--- config.mk ---
export PLATFORM = ihp-sg13g2
export DESIGN_NAME = vga_timing
export DESIGN_NICKNAME = d
export VERILOG_FILES = /design/src/rtl/vga_timing.sv
export SDC_FILE = /design/constraint.sdc
export NUM_CORES = 1
export LEC_CHECK = 0
export BUFFER_PORTS_ARGS = -buffer_cell sg13g2_buf_2
export CELL_PAD_IN_SITES_DETAIL_PLACEMENT = 0
export CELL_PAD_IN_SITES_GLOBAL_PLACEMENT = 1
export CORE_MARGIN = 24
export CORE_UTILIZATION = 44
export CTS_CLUSTER_SIZE = 6
export DETAILED_ROUTE_END_ITERATION = 6
export GPL_TIMING_DRIVEN = 0
export PLACE_DENSITY_LB_ADDON = 0.1
export SYNTH_ARGS = -nofsm -noshare
export SYNTH_HDL_FRONTEND = slang
export SYNTH_SLANG_ARGS = --single-unit
--- constraint.sdc ---
create_clock -name i_clk -period 1.8 [get_ports i_clk]
set_input_delay 0.18 -clock i_clk [delete_from_list [all_inputs] [get_ports i_clk]]
set_output_delay 0.18 -clock i_clk [all_outputs]
set_load 0.05 [all_outputs]
--- src/rtl/vga_timing.sv ---
// vga_timing: parametrised raster timing generator with an internal pixel-clock-enable divider.
// Every output is a flop; region decodes are registered from the next-count value.
module vga_timing #(
  parameter int CLK_DIV  = 2,
  parameter int H_ACTIVE = 640,
  parameter int H_FP     = 16,
  parameter int H_SYNC   = 96,
  parameter int H_BP     = 48,
  parameter int V_ACTIVE = 480,
  parameter int V_FP     = 10,
  parameter int V_SYNC   = 2,
  parameter int V_BP     = 33,
  parameter bit HS_POL   = 1'b0,
  parameter bit VS_POL   = 1'b0,
  parameter int CW       = 12,
  parameter int FW       = 8
) (
  input  logic          i_clk,
  input  logic          i_rst,
  input  logic          i_en,
  output logic          o_pix_en,
  output logic          o_hsync,
  output logic          o_vsync,
  output logic          o_hblank,
  output logic          o_vblank,
  output logic          o_de,
  output logic [CW-1:0] o_x,
  output logic [CW-1:0] o_y,
  output logic          o_line_start,
  output logic          o_frame_start,
  output logic [FW-1:0] o_frame
);

  localparam int H_TOTAL = H_ACTIVE + H_FP + H_SYNC + H_BP;
  localparam int V_TOTAL = V_ACTIVE + V_FP + V_SYNC + V_BP;
  localparam int DCW     = (CLK_DIV > 1) ? $clog2(CLK_DIV) : 1;

  localparam logic [DCW-1:0] DC_LAST  = DCW'(CLK_DIV - 1);
  localparam logic [CW-1:0]  H_LAST   = CW'(H_TOTAL - 1);
  localparam logic [CW-1:0]  V_LAST   = CW'(V_TOTAL - 1);
  localparam logic [CW-1:0]  H_ACT_C  = CW'(H_ACTIVE);
  localparam logic [CW-1:0]  HS_START = CW'(H_ACTIVE + H_FP);
  localparam logic [CW-1:0]  HS_END   = CW'(H_ACTIVE + H_FP + H_SYNC);
  localparam logic [CW-1:0]  V_ACT_C  = CW'(V_ACTIVE);
  localparam logic [CW-1:0]  VS_START = CW'(V_ACTIVE + V_FP);
  localparam logic [CW-1:0]  VS_END   = CW'(V_ACTIVE + V_FP + V_SYNC);

  logic [DCW-1:0] dc_q, dc_d;
  logic           pend_q, pend_d;
  logic           pix_en_q, pix_en_d;
  logic [CW-1:0]  x_q, x_d, y_q, y_d;
  logic [FW-1:0]  frame_q, frame_d;
  logic           hsync_q, hsync_d, vsync_q, vsync_d;
  logic           hblank_q, hblank_d, vblank_q, vblank_d, de_q, de_d;
  logic           line_start_q, line_start_d, frame_start_q, frame_start_d;
  logic           tick;

  // A strobe leaves a pending advance that is consumed on the next enabled edge,
  // so a stall landing on a strobe cycle neither loses nor duplicates a pixel.
  always_comb begin
    tick          = (dc_q == DC_LAST);
    dc_d          = dc_q;
    pend_d        = pend_q;
    pix_en_d      = 1'b0;
    x_d           = x_q;
    y_d           = y_q;
    frame_d       = frame_q;
    line_start_d  = 1'b0;
    frame_start_d = 1'b0;
    if (i_en) begin
      dc_d     = tick ? '0 : dc_q + 1'b1;
      pend_d   = tick;
      pix_en_d = tick;
      if (pend_q) begin
        if (x_q == H_LAST) begin
          x_d          = '0;
          line_start_d = 1'b1;
          if (y_q == V_LAST) begin
            y_d           = '0;
            frame_start_d = 1'b1;
            frame_d       = frame_q + 1'b1;
          end else begin
            y_d = y_q + 1'b1;
          end
        end else begin
          x_d = x_q + 1'b1;
        end
      end
    end
  end

  always_comb begin
    hblank_d = (x_d >= H_ACT_C);
    vblank_d = (y_d >= V_ACT_C);
    de_d     = ~hblank_d & ~vblank_d;
    hsync_d  = ((x_d >= HS_START) && (x_d < HS_END)) ? HS_POL : ~HS_POL;
    vsync_d  = ((y_d >= VS_START) && (y_d < VS_END)) ? VS_POL : ~VS_POL;
  end

  always_ff @(posedge i_clk or posedge i_rst) begin
    if (i_rst) begin
      dc_q          <= '0;
      pend_q        <= 1'b0;
      pix_en_q      <= 1'b0;
      x_q           <= '0;
      y_q           <= '0;
      frame_q       <= '0;
      hsync_q       <= ~HS_POL;
      vsync_q       <= ~VS_POL;
      hblank_q      <= 1'b0;
      vblank_q      <= 1'b0;
      de_q          <= 1'b1;
      line_start_q  <= 1'b0;
      frame_start_q <= 1'b0;
    end else begin
      dc_q          <= dc_d;
      pend_q        <= pend_d;
      pix_en_q      <= pix_en_d;
      x_q           <= x_d;
      y_q           <= y_d;
      frame_q       <= frame_d;
      hsync_q       <= hsync_d;
      vsync_q       <= vsync_d;
      hblank_q      <= hblank_d;
      vblank_q      <= vblank_d;
      de_q          <= de_d;
      line_start_q  <= line_start_d;
      frame_start_q <= frame_start_d;
    end
  end

  assign o_pix_en      = pix_en_q;
  assign o_hsync       = hsync_q;
  assign o_vsync       = vsync_q;
  assign o_hblank      = hblank_q;
  assign o_vblank      = vblank_q;
  assign o_de          = de_q;
  assign o_x           = x_q;
  assign o_y           = y_q;
  assign o_line_start  = line_start_q;
  assign o_frame_start = frame_start_q;
  assign o_frame       = frame_q;

endmodule

==> out/results.md, run 1 <==
## Power and ir drop
• 509 mW/mm^2 — Cell Pwr Density
• 2.11 mW — Overall Power
• 239 nW — leakage
• 4.56 mV — maximum ir drop on the vdd rail

## Setup path
• o_x[5] — start point of the critical path
• o_x[5] — FF-to-FF Start
• sg13g2_dfrbpq_1 — slowest cell on the critical path
• o_vsync — worst flop-to-flop path endpoint
• 2 — number of buffer and inverter stages on the critical path
• 8 — depth of the most critical reg-to-reg path
• simple AND/OR/NAND/NOR gates — category of cells accounting for the largest share of critical-path delay
• 8 — crit path max fanout
• 0.24 ns — worst reg2reg setup slack
• register — Critical Path Sink Type
• 1.64 ns — CP arrival
• reg -> reg — type of the setup path with the least slack
• 1.88 ns — data required time at the worst endpoint
• nor4_2 -> and4_1 -> nand2_2 -> inv_1 -> buf_2 -> nand2_1 -> xor2_1 -> nor4_1 — series of cell instances along the critical path
• register — Critical Path Source Type
• 0.25 ns — largest stage delay on the critical path
• 8 — depth of the critical timing path with buffers and inverters included

## Timing
• 0.00511 ns — Clock Skews
• 0 — pins over their fanout limit
• 0 — setup violators final
• 83.0% — tightest slew margin relative to the limit
• 0 — max-slew violation total from the final report
• 0.426 ns — worst-margin pin slew
• 1.56 ns — post-route minimum period
• 641 MHz — maximum achievable frequency
• 0 ns — Sum Neg Setup Slack
• false — unrepaired setup endpoints after global routing
• 0.141 ns — smallest hold slack
• 86.7% — share of the clock period used by the worst path after layout
• 0 — number of failing hold endpoints at the final stage

## Synthesis
• sg13g2_dfrbpq_1 — flip-flop cell with the highest count after synthesis
• 183 — Mapped Nets
• 0.00352 mm^2 — Syn Std Cell Area
• 42 — post-synthesis register bit count
• 1 — synthesis warning total
• 180 — gate count of the mapped netlist
• 27 — number of distinct library cell variants in the gate-level netlist after synthesis
• 58.5% — fraction of the yosys area taken by sequential cells
• 19.5 um^2 — average cell area after synthesis

## Route
• 56 — DRC marker count from the first detailed-route iteration
• 25.8 um — average wire per cell in the routed design
• 6410 um — total wire length after detailed routing
• 5.71 — Vias per Instance
• 1,416 — total via count after detailed routing
• 0 — count of nets left with antenna violations after detail routing
• 0 — final routed DRC violation total
• 4 — detailed-routing iteration count for the pre-antenna-repair pass

## Min path
• in -> reg — HP Class
• 2 — hold path depth
• dc_q — Worst Hold Endpoint
• i_en — worst hold path startpoint

## Clocking
• 0 — count of hold-fix buffers inserted at cts
• 0.04 ns — clock edge transition at the registers on the reported setup and hold paths
• built — clock tree from TritonCTS
• 42 — TritonCTS Sinks
• 3 — level count of the clock H-tree
• sg13g2_buf_4 — clock root buffer master
• 2 — Longest Clk Path Bufs
• 0.23 ns — Worst-Skew Late Latency
• 9 — Num CTS Buffers

## Cells and area
• 23.8% — fraction of final layout cells with drive strength greater than 1
• 44 x sg13g2_buf_2, 42 x sg13g2_dfrbpq_1, 21 x sg13g2_xnor2_1 — most used cells in the layout excluding fill and tap cells
• 247 — nets@finish
• 17.8% — P&R area growth vs syn
• 0 — number of inserted diodes
• sg13g2_buf_2 — most frequent standard cell in the layout excluding fill and tap cells

## Floorplanning
• 43 — number of primary I/O pins
• 137 um — vertical die dimension
• 45.3% — Starting Density
• 137 um — overall die width
• 0.00776 mm^2 — core region area
• 0.0189 mm^2 — DIE AREA
• 23 — Core Rows
• 0 — tap cell count

## GRT
• 1,508 — vias in the first global route
• 9 — largest net degree at the start of global routing
• 4.94% — GRT Util Overall
• 0 — antenna violations before repair
• 0 — total congestion overflow
• 10,300 um — first-pass GRT wire length

## Placement
• 5060 um — placed wire-length estimate
• 0.521 — RD Place Congestion
• 42 — buffers added on ports

## Job
• 0 — reported max-cap violation count

## Run status
• finished, final reports clean — outcome

[Yosys cell counts (all sizes together) (3+ instances only)]
cell | number | area [um^2]
nor3 | 7 | 70.8
nor2 | 11 | 83.5
nand3 | 13 | 118
nand2 | 18 | 134
xor2 | 8 | 116
and4 | 5 | 72.6
dfrbpq | 42 | 2060
a21o | 4 | 50.8
nand4 | 7 | 76.2
inv | 12 | 65.3
or2 | 6 | 56.2
xnor2 | 21 | 305
o21ai | 4 | 36.3
nor4 | 5 | 76.2
mux2 | 3 | 54.4
and2 | 6 | 54.4
nand2b | 3 | 27.2
[how the worst max path moves through the flow]
stage | endpoint | slack, ns
floorplan | o_frame[4] | 0.27
global route | o_vsync | 0.05
CTS | o_de | 0.12
detailed placement | o_de | 0.12
global placement | o_de | 0.11
finish | o_vsync | 0.24
[where the power goes]
part           internal (mW)  switching (mW)  total [mW]
sequential              1.38          0.0635        1.44
clock                  0.194           0.208       0.402
combinational         0.0962           0.171       0.268
[per-stage QoR]
stage                     util, %  std cells  instance area (um^2)  worst slack (ns)
final                        53.4        248                  4150             0.239
after global routing         53.4        248                  4150            0.0516
after CTS                    53.2        246                  4130             0.119
after detailed placement     51.1        231                  3960             0.121
after global placement       50.2        222                  3900             0.112
after floorplan                 -        180                  3520             0.268
[per-layer routing]
layer / share of wire, % / global-route usage (%) / wire length (um)
Metal3: 44 / 7.90 / 2840
Metal2: 56 / 12.4 / 3560
Metal4: 0.031 / 0 / 2
Metal5: 0 / 0 / 0
[final cells by class]
cell class,instances,area (um^2)
clock buffer,9,131
clock inverter,6,32.7
fill,462,3620
inverter,12,65.3
multi-input combinational,126,1400
sequential,42,2060
timing repair buffer,53,464
[cells by family (layout without fill, tap and decap cells)]
kind of cell              count (synthesis)  after routing  synth area share, %
muxes                                     3              3                 1.55
AOI/OAI and AO/OA                        10             10                 3.15
buffers and inverters                    12             80                 1.86
xor gates and xnor gates                 29             29                 12.0
and+or+nand+nor                          84             84                 23.0
DFF                                      42             42                 58.5
[timing repair]
item	CTS	global route
gates resized for setup	0	1
setup buffers	0	2
setup endpoints to repair	0	2
Power figures use the tool's default switching activity.
==> run 2, diff against run 1 <==
==> constraint.sdc (replaced) <==
create_clock -name i_clk -period 1.5 [get_ports i_clk]
set_input_delay 0.15 -clock i_clk [delete_from_list [all_inputs] [get_ports i_clk]]
set_output_delay 0.15 -clock i_clk [all_outputs]
set_load 0.05 [all_outputs]
==> run 2 against run 1 <==
Fmax is 10% higher. Sequential power is 21% higher. Wire length is 0.28% higher. Die area stayed put. Count of clock-buffer cells in the layout is 1 higher. Final cell count is 2.4% higher. Clock skew is 0.0041 ns higher. Sequential share of layout area is 0.93 points lower. Utilization is 1.3 points higher. Critical endpoint is now o_frame[2].
==> out/results.md, run 2 (synthesis results as in run 1) <==
## Setup path
• sg13g2_buf_1 — CP most frequent cell
• 9 — depth of the most critical reg-to-reg path
• o_frame[2] — worst flop-to-flop path endpoint
• reg -> reg — type of the setup path with the least slack
• 0.08 ns — worst reg2reg setup slack
• 1.52 ns — CP arrival
• o_x[0] — FF-to-FF Start
• nand4_1 -> buf_2 -> buf_1 -> or2_2 -> nor3_2 -> and3_2 -> buf_1 -> nand2_1 -> xnor2_1 — series of cell instances along the critical path
• register — Critical Path Sink Type
• 1.60 ns — data required time at the worst endpoint
• register — Critical Path Source Type
• 0.21 ns — largest stage delay on the critical path
• sg13g2_dfrbpq_2 — slowest cell on the critical path
• 5 — crit path max fanout

## Cells and area
• 0 — number of inserted diodes
• 254 — final instance count without filler cells
• sg13g2_buf_2 — most frequent standard cell in the layout excluding fill and tap cells
• 0.00143 mm^2 — area of combinational cells with multiple inputs
• 0.00425 mm^2 — total non-filler cell area in the finished layout
• 0.00207 mm^2 — total area of sequential cells
• 252 — nets@finish
• 45 x sg13g2_buf_2, 36 x sg13g2_dfrbpq_1, 21 x sg13g2_xnor2_1 — most used cells in the layout excluding fill and tap cells
• 28.7% — fraction of final layout cells with drive strength greater than 1
• 20.7% — P&R area growth vs syn
• 439 — number of inserted filler cells in the final layout
• 54.7% — final core occ

## GRT
• 0 — total congestion overflow
• 10,300 um — first-pass GRT wire length
• 1,554 — vias in the first global route
• 0 — antenna violations before repair
• 4.92% — GRT Util Overall
• 9 — largest net degree at the start of global routing

## Min path
• in -> reg — HP Class
• i_en — worst hold path startpoint
• dc_q — Worst Hold Endpoint
• 2 — hold path depth

## Clocking
• built — clock tree from TritonCTS
• 9 — Num CTS Buffers
• 3 — level count of the clock H-tree
• 42 — TritonCTS Sinks
• 0.04 ns — clock edge transition at the registers on the reported setup and hold paths
• 2 — Longest Clk Path Bufs
• 0.23 ns — Worst-Skew Late Latency
• sg13g2_buf_4 — clock root buffer master

## Job
• 0 — reported max-cap violation count

## Timing
• 94.4% — share of the clock period used by the worst path after layout
• 0.385 ns — worst-margin pin slew
• 0 — number of failing hold endpoints at the final stage
• 0 — setup violators final
• 1.42 ns — post-route minimum period
• 0 ns — Sum Neg Setup Slack
• 706 MHz — maximum achievable frequency
• 0 — max-slew violation total from the final report
• 0.0837 ns — final setup slack of the worst path
• 84.6% — tightest slew margin relative to the limit
• 0 — pins over their fanout limit
• 0.00917 ns — Clock Skews
• false — unrepaired setup endpoints after global routing

## Power and ir drop
• 604 mW/mm^2 — Cell Pwr Density
• 7.90 mV — maximum ir drop on the vdd rail
• 239 nW — leakage

## Placement
• 231 — DP Cell Count
• 4980 um — placed wire-length estimate
• 0.515 — RD Place Congestion
• -0.192 ns — worst setup slack before clock tree synthesis
• 0.00397 mm^2 — Post-DP Area
• 42 — buffers added on ports

## Route
• 5.78 — Vias per Instance
• 25.3 um — average wire per cell in the routed design
• 88 — DRC marker count from the first detailed-route iteration
• 1,467 — total via count after detailed routing
• 4 — detailed-routing iteration count for the pre-antenna-repair pass
• 6430 um — total wire length after detailed routing
• 0 — final routed DRC violation total
• 0 — count of nets left with antenna violations after detail routing

## Floorplanning
• 43 — number of primary I/O pins
• 0 — tap cell count
• 0.00776 mm^2 — core region area
• 23 — Core Rows
• 45.3% — Starting Density
• 137 um — overall die width
• 137 um — vertical die dimension
• 0.0189 mm^2 — DIE AREA

## Run status
• finished, final reports clean — outcome

run 2: how the worst max path moves through the flow:
stage / startpoint / endpoint / slack, ns / depth (start not counted)
5_1_grt: o_x[0] / o_frame[4] / 0.003 / 8
3_3_place_gp: i_en / o_vsync / -0.14 / 7
3_5_place_dp: i_en / o_vsync / -0.19 / 7
2_1_floorplan: o_y[0] / o_de / 0.002 / 6
6_report: o_x[0] / o_frame[2] / 0.08 / 9
4_1_cts: o_y[0] / o_vsync / 0.01 / 8
run 2: through the flow:
step,hold WS (ns),total power [mW]
after floorplan,0.223,1.98
after global placement,0.270,2.07
after detailed placement,0.280,2.08
after CTS,0.103,2.58
after global routing,0.107,2.67
final,0.115,2.57
run 2: report_power, final:
| group | switching, mW | internal (mW) |
|---|---|---|
| combinational | 0.214 | 0.120 |
| clock | 0.255 | 0.240 |
| sequential | 0.0756 | 1.66 |
run 2: layer usage:
layer / GRT usage [%] / vias up / wire length (um)
Metal5: 0 / - / 0
Metal4: 0 / 0 / 71
Metal3: 8.12 / 16 / 2990
Metal2: 12.0 / 661 / 3370
Metal1: - / 790 / -
run 2: critical path: cells and delay by family (launching register included):
kind | cells | cell delay, ns
xor+xnor | 1 | 0.10
buf+inv | 3 | 0.31
flops | 1 | 0.21
simple gates | 5 | 0.69
run 2: final cells by class:
| type | instances | share of cell area [%] |
|---|---|---|
| clock inverter | 6 | 0.769 |
| clock buffer | 10 | 3.25 |
| inverter | 12 | 1.54 |
| timing repair buffer | 58 | 12.0 |
| multi-input combinational | 126 | 33.7 |
| sequential | 42 | 48.7 |
run 2: what timing repair did:
action | in CTS | in global routing
endpoints found under the setup margin | 12 | 8
pin swaps | 2 | 5
hold buffers | 0 | 0
cloned | 0 | 0
gates resized for setup | 3 | 7
setup buffers | 5 | 2
